## config.mk

```make
export PLATFORM = asap7
export DESIGN_NAME = trigger_capture
export DESIGN_NICKNAME = d
export VERILOG_FILES = /design/src/rtl/trigger_pkg.sv /design/src/rtl/trigger_sync_filter.sv /design/src/rtl/trigger_capture.sv
export SDC_FILE = /design/constraint.sdc
export NUM_CORES = 1
export LEC_CHECK = 0
export ABC_AREA = 1
export CAP_MARGIN = 20
export CORE_ASPECT_RATIO = 1.75
export CORE_UTILIZATION = 27
export CORNER = TC
export CTS_BUF_LIST = BUFx2_ASAP7_75t_R
export DETAILED_ROUTE_END_ITERATION = 10
export DONT_BUFFER_PORTS = 1
export SETUP_SLACK_MARGIN = 5.0
export SYNTH_ARGS = -nofsm -noshare
export SYNTH_HDL_FRONTEND = slang
export SYNTH_SLANG_ARGS = --single-unit
```

## constraint.sdc

```tcl
# times in ps, capacitances in fF
create_clock -name Clk -period 380 [get_ports Clk]
set_input_delay 19 -clock Clk [delete_from_list [all_inputs] [get_ports Clk]]
set_output_delay 19 -clock Clk [all_outputs]
set_load 3 [all_outputs]
```

## src/rtl/trigger_pkg.sv

```systemverilog
// Shared types and constants for the trigger capture block.
// FSM state type, default parameters, saturation helper.
package trigger_pkg;

  typedef enum logic [1:0] {
    ST_IDLE,
    ST_MEASURE,
    ST_HOLD
  } state_e;

  localparam int unsigned FILTER_LEN_DEF = 4;
  localparam int unsigned WIDTH_BITS_DEF = 16;
  localparam int unsigned COUNT_BITS_DEF = 8;

  // All-ones value of a counter that is bits wide (bits <= 32).
  // For bits == 32 the shift yields 0 and the subtraction wraps.
  function automatic logic [31:0] sat_max(
    input int unsigned bits
  );
    sat_max = (32'd1 << bits) - 32'd1;
  endfunction

endpackage

```

## src/rtl/trigger_sync_filter.sv

```systemverilog
// Synchronizer, glitch filter and edge detect for the trigger line.
// In: Clk, Reset, Input_In. Out: flt (level), rise, fall (1-cycle).
module trigger_sync_filter #(
  parameter int unsigned FILTER_LEN = 4
) (
  input  logic Clk,
  input  logic Reset,
  input  logic Input_In,
  output logic flt,
  output logic rise,
  output logic fall
);

  localparam logic [7:0] CNT_LAST = 8'(FILTER_LEN - 1);

  logic       sync1_q;
  logic       sync2_q;
  logic       flt_q;
  logic       flt_d;
  logic       flt_dly_q;
  logic [7:0] cnt_q;
  logic [7:0] cnt_d;

  // The counter only runs while the synchronized level disagrees
  // with the filtered one; any agreement restarts the qualification.
  always_comb begin
    cnt_d = '0;
    flt_d = flt_q;
    if (sync2_q != flt_q) begin
      if (cnt_q == CNT_LAST) begin
        flt_d = ~flt_q;
      end else begin
        cnt_d = cnt_q + 8'd1;
      end
    end
  end

  always_ff @(posedge Clk or posedge Reset) begin
    if (Reset) begin
      sync1_q   <= 1'b0;
      sync2_q   <= 1'b0;
      flt_q     <= 1'b0;
      flt_dly_q <= 1'b0;
      cnt_q     <= '0;
    end else begin
      sync1_q   <= Input_In;
      sync2_q   <= sync1_q;
      flt_q     <= flt_d;
      flt_dly_q <= flt_q;
      cnt_q     <= cnt_d;
    end
  end

  assign flt  = flt_q;
  assign rise = flt_q & ~flt_dly_q;
  assign fall = ~flt_q & flt_dly_q;

endmodule

```

## src/rtl/trigger_capture.sv

```systemverilog
// Trigger receive: filtered edge pulse, pulse-width capture, events.
// In: Clk, Reset, Input_In, Width_Ack. Out: Trig_Pulse, Level_Out,
// Width_Out, Width_Valid, Overrun, Event_Count.
module trigger_capture
  import trigger_pkg::*;
#(
  parameter int unsigned FILTER_LEN = FILTER_LEN_DEF,
  parameter int unsigned WIDTH_BITS = WIDTH_BITS_DEF,
  parameter int unsigned COUNT_BITS = COUNT_BITS_DEF
) (
  input  logic                  Clk,
  input  logic                  Reset,
  input  logic                  Input_In,
  output logic                  Trig_Pulse,
  output logic                  Level_Out,
  output logic [WIDTH_BITS-1:0] Width_Out,
  output logic                  Width_Valid,
  input  logic                  Width_Ack,
  output logic                  Overrun,
  output logic [COUNT_BITS-1:0] Event_Count
);

  localparam logic [WIDTH_BITS-1:0] W_MAX =
    WIDTH_BITS'(sat_max(WIDTH_BITS));
  localparam logic [WIDTH_BITS-1:0] W_ONE = WIDTH_BITS'(1);
  localparam logic [COUNT_BITS-1:0] E_ONE = COUNT_BITS'(1);

  logic flt;
  logic rise;
  logic fall;

  state_e                state_q;
  state_e                state_d;
  logic [WIDTH_BITS-1:0] wcnt_q;
  logic [WIDTH_BITS-1:0] wcnt_d;
  logic [WIDTH_BITS-1:0] wout_q;
  logic [WIDTH_BITS-1:0] wout_d;
  logic                  wvld_q;
  logic                  wvld_d;
  logic                  ovr_q;
  logic                  ovr_d;
  logic [COUNT_BITS-1:0] evt_q;
  logic [COUNT_BITS-1:0] evt_d;

  trigger_sync_filter #(
    .FILTER_LEN(FILTER_LEN)
  ) u_sf (
    .Clk     (Clk),
    .Reset   (Reset),
    .Input_In(Input_In),
    .flt     (flt),
    .rise    (rise),
    .fall    (fall)
  );

  always_comb begin
    state_d = state_q;
    wcnt_d  = wcnt_q;
    wout_d  = wout_q;
    wvld_d  = wvld_q;
    ovr_d   = ovr_q;
    evt_d   = rise ? evt_q + E_ONE : evt_q;
    unique case (state_q)
      ST_IDLE: begin
        if (rise) begin
          state_d = ST_MEASURE;
          wcnt_d  = W_ONE;
        end
      end
      ST_MEASURE: begin
        if (fall) begin
          state_d = ST_HOLD;
          wout_d  = wcnt_q;
          wvld_d  = 1'b1;
        end else if (flt && (wcnt_q != W_MAX)) begin
          wcnt_d = wcnt_q + W_ONE;
        end
      end
      ST_HOLD: begin
        // An ack in the same cycle as a new edge frees the slot,
        // so that edge starts a fresh measurement instead.
        if (Width_Ack) begin
          wvld_d = 1'b0;
          if (rise) begin
            state_d = ST_MEASURE;
            wcnt_d  = W_ONE;
          end else begin
            state_d = ST_IDLE;
          end
        end else if (rise) begin
          ovr_d = 1'b1;
        end
      end
      default: begin
        state_d = ST_IDLE;
      end
    endcase
  end

  always_ff @(posedge Clk or posedge Reset) begin
    if (Reset) begin
      state_q <= ST_IDLE;
      wcnt_q  <= '0;
      wout_q  <= '0;
      wvld_q  <= 1'b0;
      ovr_q   <= 1'b0;
      evt_q   <= '0;
    end else begin
      state_q <= state_d;
      wcnt_q  <= wcnt_d;
      wout_q  <= wout_d;
      wvld_q  <= wvld_d;
      ovr_q   <= ovr_d;
      evt_q   <= evt_d;
    end
  end

  assign Trig_Pulse  = rise;
  assign Level_Out   = flt;
  assign Width_Out   = wout_q;
  assign Width_Valid = wvld_q;
  assign Overrun     = ovr_q;
  assign Event_Count = evt_q;

endmodule
```

==> results of run 1 <==
==> layout make-up <==
type,count,area share (%)
Tie cell,56,5.01
Clock buffer,5,0.745
Sequential cell,56,43.4
Multi-Input combinational cell,176,36.1
Inverter,60,5.55
Tap cell,120,7.16
Timing Repair Buffer,12,2.06
==> sequential cells by signal, summed over array words and instances (netlist names) <==
| signal | flops |
|---|---|
| Overrun | 1 |
| u_sf.sync1_q | 1 |
| wcnt_q | 16 |
| u_sf.flt_dly_q | 1 |
| Width_Valid | 1 |
| Width_Out | 16 |
| u_sf.sync2_q | 1 |
| Event_Count | 8 |
| u_sf.flt | 1 |
| u_sf.cnt_q | 8 |
| state_q | 2 |
==> critical path, delay by kind of cell (launching register included) <==
kind / cells / cell delay [ps]
compound gates: 1 / 46
buf+inv: 1 / 42
flops: 1 / 93
simple gates: 6 / 114
==> how the worst min path moves through the flow <==
stage / startpoint / to / slack (ps) / depth (start not counted)
final: Reset / Event_Count[5]$_DFFE_PP0P_ / 5 / 2
after global routing: Width_Ack / Overrun$_DFFE_PP0P_ / 7 / 4
after CTS: Width_Ack / Overrun$_DFFE_PP0P_ / 7 / 4
after detailed placement: Input_In / u_sf.sync1_q$_DFF_PP0_ / 9 / 0
after global placement: Input_In / u_sf.sync1_q$_DFF_PP0_ / 9 / 0
after floorplan: Input_In / u_sf.sync1_q$_DFF_PP0_ / 9 / 0
==> kinds of logic after synthesis <==
group | count (synthesis) | share of synthesized area [%]
compound gates | 53 | 13.3
xor+xnor | 10 | 3.81
buf+inv | 64 | 7.55
flops | 56 | 50.4
other cells | 1 | 0.104
simple gates | 113 | 24.8
==> power by group through the flow <==
stage / clock (mW) / sequential, mW / combinational, mW
4_1_cts: 0.0665 / 0.238 / 0.290
6_report: 0.0639 / 0.237 / 0.286
3_3_place_gp: 0 / 0.242 / 0.286
3_5_place_dp: 0 / 0.243 / 0.288
2_1_floorplan: 0 / 0.238 / 0.263
5_1_grt: 0.0707 / 0.240 / 0.303
==> through the flow <==
stage / utilization (%) / power (mW) / hold WS, ps / setup WS (ps) / instance area [µm²]
floorplan: - / 0.501 / 8.62 / 79.8 / 44.5
global placement: 31.6 / 0.528 / 8.68 / 73.8 / 48.0
detailed placement: 31.6 / 0.531 / 8.68 / 69.0 / 48.0
CTS: 32.1 / 0.594 / 7.26 / 63.7 / 48.9
global route: 32.1 / 0.614 / 6.75 / 50.9 / 48.9
finish: 32.1 / 0.586 / 4.62 / 64.2 / 48.9
==> routing by layer <==
metal | vias to the layer above | part of all wire (%) | global-route usage (%)
M1 | 982 | - | -
M2 | 1422 | 33 | 7.82
M3 | 75 | 58 | 10.6
M4 | 24 | 4.7 | 1.28
M5 | 0 | 4.6 | 1.97
M6 | 0 | 0 | 0
M7 | - | 0 | 0
==> cell usage in the layout (no fill, tap or decap) <==
cell / netlist / final
DFFASRHQNx1: 56 / 56
TIEHIx1: 1 / 56
INVx1: 57 / 56
NOR2x1: 51 / 51
NAND2x1: 26 / 26
AO21x1: 22 / 22
OAI21x1: 13 / 13
BUFx2: 3 / 12
AOI21x1: 11 / 11
AND3x1: 10 / 10
XOR2x2: 9 / 9
AND2x2: 8 / 8
OR3x1: 8 / 8
NAND2x2: 5 / 5
BUFx3: 0 / 4
NOR2x2: 3 / 3
OA21x2: 3 / 3
INVx3: 2 / 2
INVx2: 1 / 2
AOI211x1: 1 / 1
NOR3x1: 1 / 1
OAI22x1: 1 / 1
OR2x2: 1 / 1
AOI22x1: 1 / 1
XNOR2x2: 1 / 1
OA211x2: 1 / 1
BUFx6f: 0 / 1
==> timing repair <==
item,in CTS,in global routing
setup buffers,0,0
hold buffers,7,0
hold endpoints to repair,25,0
==> results_dict.tcl, run 1 <==
set metrics [dict create \
    yosys.area.top_type "DFFASRHQNx1" \
    layout-drive-gt1-share_pct 14.2 \
    synth.most_common_cell "INVx1" \
    irDropWorstVdd_mv 3.09 \
    grt_use_total_pct 4.48 \
    arrival_ps 359 \
    nFillCells 760 \
    gp_congestion 0.550 \
    htree_levels 2 \
    yosysUniqueCellTypes 26 \
    clk_latency_ps 60 \
    synth_common_cells "57 x INVx1, 56 x DFFASRHQNx1, 51 x NOR2x1" \
    grt_overflow 0 \
    vias_per_cell 5.16 \
    root_buffer "BUFx2" \
    status "completed" \
    worst_slew_pin_slew_ps 268 \
    ioPinCount 32 \
    synthesis.area_um2 42.1 \
    grt_start_max_net_pins 57 \
    rrSetupSlack_ps 64 \
    ys_seq_elements 56 \
    nets 371 \
    slew-limit-headroom_pct 16.4 \
    p_switching_uw 275 \
    row_count 60 \
    regArea_um2 21.2 \
    clockPowerShare_pct 10.9 \
    stdcell_count 485 \
    dr_wl_m4_um 35 \
    die_x_um 11.4 \
    clkTransAtPathRegs_ps 46 \
    drt_iter0_drc 52 \
    cp-endpoint "wcnt_q[10]$_DFFE_PP0P_" \
    layout_min_cycle_time_ps 316 \
    multiInputGateArea_um2 17.6 \
    clockBufferDepth 2 \
    final_max_slew_viol_count 0 \
    critPathMaxStageDelay_ps 93 \
    num_antenna_cells 0 \
    intPower_uw 311 \
    synth_area_per_cell_um2 0.142 \
    pwr-share-comb_pct 48.7 \
    worstSetupPathType "reg -> reg" \
    p_leak_nw 29.1 \
    rsz0062_at_grt "false" \
    yosysWarnings 1 \
    synthFlopType "DFFASRHQNx1" \
    p_per_area_mw_per_mm2 12000 \
    cp.required_ps 423 \
    endpoint_kind "flop" \
    rr_endpoint "wcnt_q[10]$_DFFE_PP0P_" \
    grt_pass1_vias 2429 \
    area_growth_pct 16.2 \
    routedWlPerCell_um 1.52 \
    cts_tree "done" \
    vias 2503 \
    rr_startpoint "wcnt_q[0]$_DFFE_PP0P_" \
    hpwl_um 560 \
    fmax_ghz 3.17 \
    setup_viol 0 \
    critPathMaxFanout 11 \
    drc_errors 0 \
    place_inst 473 \
    slowest_stage "DFFASRHQNx1" \
    initial_core_util_pct 27.7 \
    wl_m3_um 427 \
    max-cap-violations 0 \
    coreArea_um2 152 \
    die_h_um 18.5 \
    synth-async-reset-ratio_pct 100 \
    drt_pass1_iterations 2 \
    synth_top_cell_area_share_pct 50.4 \
    m2_length_um 241 \
    synth_area_leaders "DFFASRHQNx1 50%, NOR2x1 11%, INVx1 5.9%" \
    finalHoldViolCount 0 \
    r2r_cells 8 \
    wl_um 738 \
    ys_seq_area_share_pct 50.4 \
    clock-sinks 56 \
    hold_path.class "in -> async" \
    die-area_um2 212 \
    port_buffers 0 \
    postSynthCellCount 297 \
    fin_skew_ps 5.81 \
    numCtsBuffers 5 \
    final_antenna_net_count 0 \
    fin_crit_sh_pct 83.1 \
    power_frac_seq_pct 40.4 \
    startpoint "wcnt_q[0]$_DFFE_PP0P_" \
    tns_ps 0 \
    cts-resized-gates 0 \
    setup.worst_path.start_class "flop" \
    grt_pass1_wl_mm 1.22 \
    path_cells "NOR2x2 > NAND2x2 > NOR2x2 > NAND2x1 > AOI21x1 > BUFx6f > NOR2x1 > NOR2x1" \
    netSwitchingFraction_pct 47.0 \
]
(Power assumes the default switching activity.)
==> run 2, diff against run 1 <==
==> constraint.sdc (replaced) <==
# times in ps, capacitances in fF
create_clock -name Clk -period 295 [get_ports Clk]
set_input_delay 14.75 -clock Clk [delete_from_list [all_inputs] [get_ports Clk]]
set_output_delay 14.75 -clock Clk [all_outputs]
set_load 3 [all_outputs]
==> run 2 against run 1 <==
- worst hold slack hardly changed
- utilization is 0.97 points higher
- cell count is 3.3% higher
- sequential power is 27% higher
- global-route usage is 0.072 points higher
- clock-buffer cell count stayed put
- total power is 36% higher
- register-to-register slack worse by 50 ps
- routed wire length is 2.2% higher
- combinational power is 41% higher
- sequential share of layout area is 1.3 points lower
- highest routed layer unchanged
==> results_dict.tcl, run 2 (synthesized netlist as in run 1, its figures left out) <==
set metrics [dict create \
    port_buffers 0 \
    p_leak_nw 31.2 \
    wl_um 754 \
    critPathMaxStageDelay_ps 80 \
    setup_viol 0 \
    layout_min_cycle_time_ps 281 \
    crit_cells 7 \
    critPathMaxFanout 7 \
    layout-drive-gt1-share_pct 17.8 \
    cpMostUsedCell "NOR2x2" \
    endpoint_kind "flop" \
    hpwl_um 562 \
    wl_m3_um 436 \
    htree_levels 2 \
    netSwitchingFraction_pct 46.5 \
    status "completed" \
    fmax_ghz 3.56 \
    rr_startpoint "wcnt_q[1]$_DFFE_PP0P_" \
    vias 2577 \
    setup_ws_ps 14.4 \
    rr_endpoint "wcnt_q[0]$_DFFE_PP0P_" \
    final_cell_mix "56 x DFFASRHQNx1, 56 x TIEHIx1, 56 x INVx1, 51 x NOR2x1, 26 x NAND2x1" \
    power_frac_seq_pct 37.8 \
    rsz0062_at_grt "true" \
    finalHoldViolCount 0 \
    p_switching_uw 372 \
    cp.required_ps 340 \
    num_antenna_cells 0 \
    cts_tree "done" \
    die_h_um 18.5 \
    area_growth_pct 19.7 \
    irDropWorstVdd_mv 4.33 \
    worst_slew_pin_slew_ps 109 \
    grt_pass1_vias 2542 \
    grt_use_total_pct 4.55 \
    clockBufferDepth 2 \
    root_buffer "BUFx2" \
    die-area_um2 212 \
    stdcell_count 501 \
    slowest_stage "DFFASRHQNx1" \
    hold_ws_ps 4.58 \
    path_cells "NOR2x2 > NAND2x2 > NOR2x2 > NAND2x1 > AOI21x1 > BUFx3 > AOI22x1" \
    fin_skew_ps 6.98 \
    placed_area_um2 48.7 \
    grt_start_max_net_pins 33 \
    hold_path.class "in -> reg" \
    routedWlPerCell_um 1.50 \
    pwr-share-comb_pct 50.2 \
    numCtsBuffers 5 \
    fin_crit_sh_pct 95.1 \
    nets 384 \
    die_x_um 11.4 \
    drc_errors 0 \
    drt_pass1_iterations 2 \
    clock-sinks 56 \
    clockPowerShare_pct 12.0 \
    final_antenna_net_count 0 \
    max-cap-violations 0 \
    p_per_area_mw_per_mm2 15900 \
    vias_per_cell 5.14 \
    setup.worst_path.start_class "flop" \
    coreArea_um2 152 \
    grt_pass1_wl_mm 1.25 \
    finalInstanceArea_um2 50.4 \
    grt_overflow 0 \
    multiInputGateArea_um2 17.6 \
    crit_family "simple AND/OR/NAND/NOR gates" \
    tns_ps 0 \
    startpoint "wcnt_q[1]$_DFFE_PP0P_" \
    post-route-util_pct 33.1 \
    clk_latency_ps 62 \
    hold_start "Width_Ack" \
    nFillCells 771 \
    intPower_uw 428 \
    drt_iter0_drc 47 \
    clkTransAtPathRegs_ps 52 \
    regArea_um2 21.2 \
    row_count 60 \
    ioPinCount 32 \
    power_uw 800 \
    final_max_slew_viol_count 0 \
    initial_core_util_pct 27.7 \
    r2r_cells 7 \
    dr_wl_m4_um 27 \
    m2_length_um 258 \
    rrSetupSlack_ps 14 \
    worstSetupPathType "reg -> reg" \
    cp-endpoint "wcnt_q[0]$_DFFE_PP0P_" \
    place_inst 479 \
    path_buf_inv 1 \
    slew-limit-headroom_pct 65.9 \
    gp_congestion 0.523 \
    arrival_ps 326 \
    place_ws_ps 17.1 \
]
## run 2: final cells by class
class,count,area share [%]
Clock buffer,5,0.724
Clock inverter,3,0.434
Sequential cell,56,42.1
Multi-Input combinational cell,176,35.0
Tap cell,120,6.95
Inverter,60,5.38
Timing Repair Buffer,25,4.49
Tie cell,56,4.86
## run 2: power groups by stage
stage | combinational, mW | clock (mW) | sequential, mW
5_1_grt | 0.426 | 0.104 | 0.307
2_1_floorplan | 0.339 | 0 | 0.307
6_report | 0.402 | 0.0956 | 0.302
3_5_place_dp | 0.388 | 0 | 0.311
4_1_cts | 0.393 | 0.0997 | 0.303
3_3_place_gp | 0.387 | 0 | 0.309
## run 2: timing repair
item                       CTS  global route
hold buffers                11             0
gates resized for setup      0             1
setup buffers                0             2
setup endpoints to repair    0             5
hold endpoints to repair    30             0
## run 2: tightest hold or removal path, cell delays in order
cell and delay (ps):
BUFx2 14, INVx1 11, OR3x1 29, AO21x1 21
## run 2: how the worst min path moves through the flow
stage,to,slack (ps),cells past startpoint
4_1_cts,Width_Valid$_DFFE_PP0P_,3,4
3_3_place_gp,u_sf.sync1_q$_DFF_PP0_,4,0
6_report,Width_Valid$_DFFE_PP0P_,5,4
2_1_floorplan,u_sf.sync1_q$_DFF_PP0_,4,0
5_1_grt,Width_Valid$_DFFE_PP0P_,5,4
3_5_place_dp,u_sf.sync1_q$_DFF_PP0_,4,0
## run 2: metal layers
layer	share of wire [%]	global-route usage (%)	up-vias
M1	-	-	1011
M2	34	8.10	1472
M3	58	10.9	74
M4	3.6	0.930	20
M5	4.1	1.97	0
M6	0	0	0
M7	0	0	-
==> run 3, diff against run 2 <==
--- a/config.mk
+++ b/config.mk
@@ -10,7 +10,7 @@
 export CORE_ASPECT_RATIO = 1.75
 export CORE_UTILIZATION = 27
 export CORNER = TC
-export CTS_BUF_LIST = BUFx2_ASAP7_75t_R
+export CTS_BUF_LIST = BUFx4_ASAP7_75t_R
 export DETAILED_ROUTE_END_ITERATION = 10
 export DONT_BUFFER_PORTS = 1
 export SETUP_SLACK_MARGIN = 5.0
==> run 3 against run 2 <==
- die area did not move
- flip-flop and latch count did not move
- via count decreased by 1.2%
- combinational power down 4%
- non-clock buffer count fell by 4
- maximum frequency is 0.12% lower
- sequential share of layout area rose by 0.21 points
- register-to-register slack hardly changed
- critical path type unchanged
- critical endpoint is now wcnt_q[10]$_DFFE_PP0P_
==> results_dict.tcl, run 3 (synthesized netlist as in run 1, its figures left out) <==
set metrics [dict create \
    routedWlPerCell_um 1.50 \
    fmax_ghz 3.56 \
    setup_ws_ps 14.0 \
    die-area_um2 212 \
    rr_startpoint "wcnt_q[1]$_DFFE_PP0P_" \
    fin_skew_ps 3.89 \
    layout-drive-gt1-share_pct 17.0 \
    grt_overflow 0 \
    rr_endpoint "wcnt_q[10]$_DFFE_PP0P_" \
    area_growth_pct 19.1 \
    nFillCells 766 \
    hold_start "Width_Ack" \
    nets 380 \
    clk_latency_ps 60 \
    grt_pass1_vias 2543 \
    clock-sinks 56 \
    setup.worst_path.start_class "flop" \
    root_buffer "BUFx4" \
    slew-limit-headroom_pct 65.7 \
    worstSetupPathType "reg -> reg" \
    hold_path.class "in -> reg" \
    max-cap-violations 0 \
    drc_errors 0 \
    tns_ps 0 \
    coreArea_um2 152 \
    vias 2547 \
    critPathMaxFanout 15 \
    cts_tree "done" \
    p_per_area_mw_per_mm2 15900 \
    num_antenna_cells 0 \
    rsz0062_at_grt "true" \
    final_antenna_net_count 0 \
    htree_levels 2 \
    fin_crit_sh_pct 95.2 \
    p_leak_nw 30.9 \
    ioPinCount 32 \
    place_ws_ps 17.1 \
    die_x_um 11.4 \
    rrSetupSlack_ps 14 \
    whs_endpoint "Overrun$_DFFE_PP0P_" \
    finalHoldViolCount 0 \
    arrival_ps 328 \
    final_max_slew_viol_count 0 \
    cp.required_ps 342 \
    grt_pass1_wl_mm 1.24 \
    wl_um 745 \
    grt_start_max_net_pins 33 \
    status "completed" \
    power_uw 798 \
    r2r_cells 8 \
    drt_iter0_drc 43 \
    port_buffers 0 \
    irDropWorstVdd_mv 4.36 \
    row_count 60 \
    clockBufferDepth 2 \
    postCtsSetupBuffers 0 \
    layout_min_cycle_time_ps 281 \
    drt_pass1_iterations 2 \
    worst_slew_pin_slew_ps 110 \
    hpwl_um 562 \
    clkTransAtPathRegs_ps 32 \
    cts-resized-gates 0 \
    initial_core_util_pct 27.7 \
    die_h_um 18.5 \
    numCtsBuffers 5 \
    final_cell_mix "56 x DFFASRHQNx1, 56 x TIEHIx1, 56 x INVx1, 51 x NOR2x1, 26 x NAND2x1" \
    whs_path_depth 4 \
    hold_ws_ps 3.92 \
    setup_viol 0 \
    grt_use_total_pct 4.53 \
    vias_per_cell 5.12 \
    gp_congestion 0.523 \
    endpoint_kind "flop" \
]
run 3: cell count changes in the layout (fill, tap and decap cells not counted), sizes merged:
cell	before	now
BUF	30	26
run 3: area by class of cell:
| cell class | instances | area [µm²] | share of cell area, % |
|---|---|---|---|
| clock buffer | 5 | 0.510 | 1.02 |
| clock inverter | 3 | 0.219 | 0.436 |
| inverter | 60 | 2.71 | 5.41 |
| multi-input combinational | 176 | 17.6 | 35.2 |
| sequential | 56 | 21.2 | 42.4 |
| tap | 120 | 3.50 | 6.98 |
| tie | 56 | 2.45 | 4.89 |
| timing repair buffer | 21 | 1.87 | 3.72 |
run 3: worst max path at each step:
stage                          start                endpoint  slack, ps
2_1_floorplan   u_sf.flt$_DFFE_PP0P_   wcnt_q[9]$_DFFE_PP0P_         -4
3_3_place_gp   wcnt_q[6]$_DFFE_PP0P_  wcnt_q[10]$_DFFE_PP0P_         20
3_5_place_dp   wcnt_q[1]$_DFFE_PP0P_  wcnt_q[10]$_DFFE_PP0P_         17
4_1_cts        wcnt_q[1]$_DFFE_PP0P_  wcnt_q[10]$_DFFE_PP0P_         16
5_1_grt        wcnt_q[1]$_DFFE_PP0P_  wcnt_q[10]$_DFFE_PP0P_          4
6_report       wcnt_q[1]$_DFFE_PP0P_  wcnt_q[10]$_DFFE_PP0P_         14
run 3: power breakdown:
part | switching, mW | internal, mW | leakage, nW
clock network | 0.0740 | 0.0351 | 0.827
registers | 0.0468 | 0.257 | 8.66
logic | 0.247 | 0.139 | 21.4
total | 0.367 | 0.431 | 30.9
run 3: worst max-delay path, stage by stage (launching register included):
cell         delay [ps]
DFFASRHQNx1          78
NOR2x2               27
NAND2x2              21
NOR2x2               23
NAND2x1              13
AOI21x1              27
BUFx6f               37
NOR2x1               21
NOR2x1               12
run 3: metal layers:
layer / part of all wire [%] / vias to the layer above / GRT usage [%] / wire length, µm
M7: 0 / - / 0 / 0
M6: 0 / 0 / 0 / 0
M5: 4.2 / 0 / 2.01 / 31
M4: 3.8 / 21 / 0.930 / 28
M3: 58 / 75 / 10.9 / 429
M2: 34 / 1448 / 8.02 / 256
M1: - / 1003 / - / -
run 3: repair_timing:
item | 4_1_cts | 5_1_grt
hold buffers | 10 | 0
hold endpoints to repair | 29 | 0
endpoints found under the setup margin | 0 | 1
run 3: metrics by stage:
stage / cells / cell area (µm²) / util (%)
after floorplan: 352 / 44.5 / -
after global placement: 479 / 48.7 / 32.0
after detailed placement: 479 / 48.7 / 32.0
after CTS: 497 / 50.1 / 32.9
after global routing: 497 / 50.1 / 32.9
final: 497 / 50.1 / 32.9
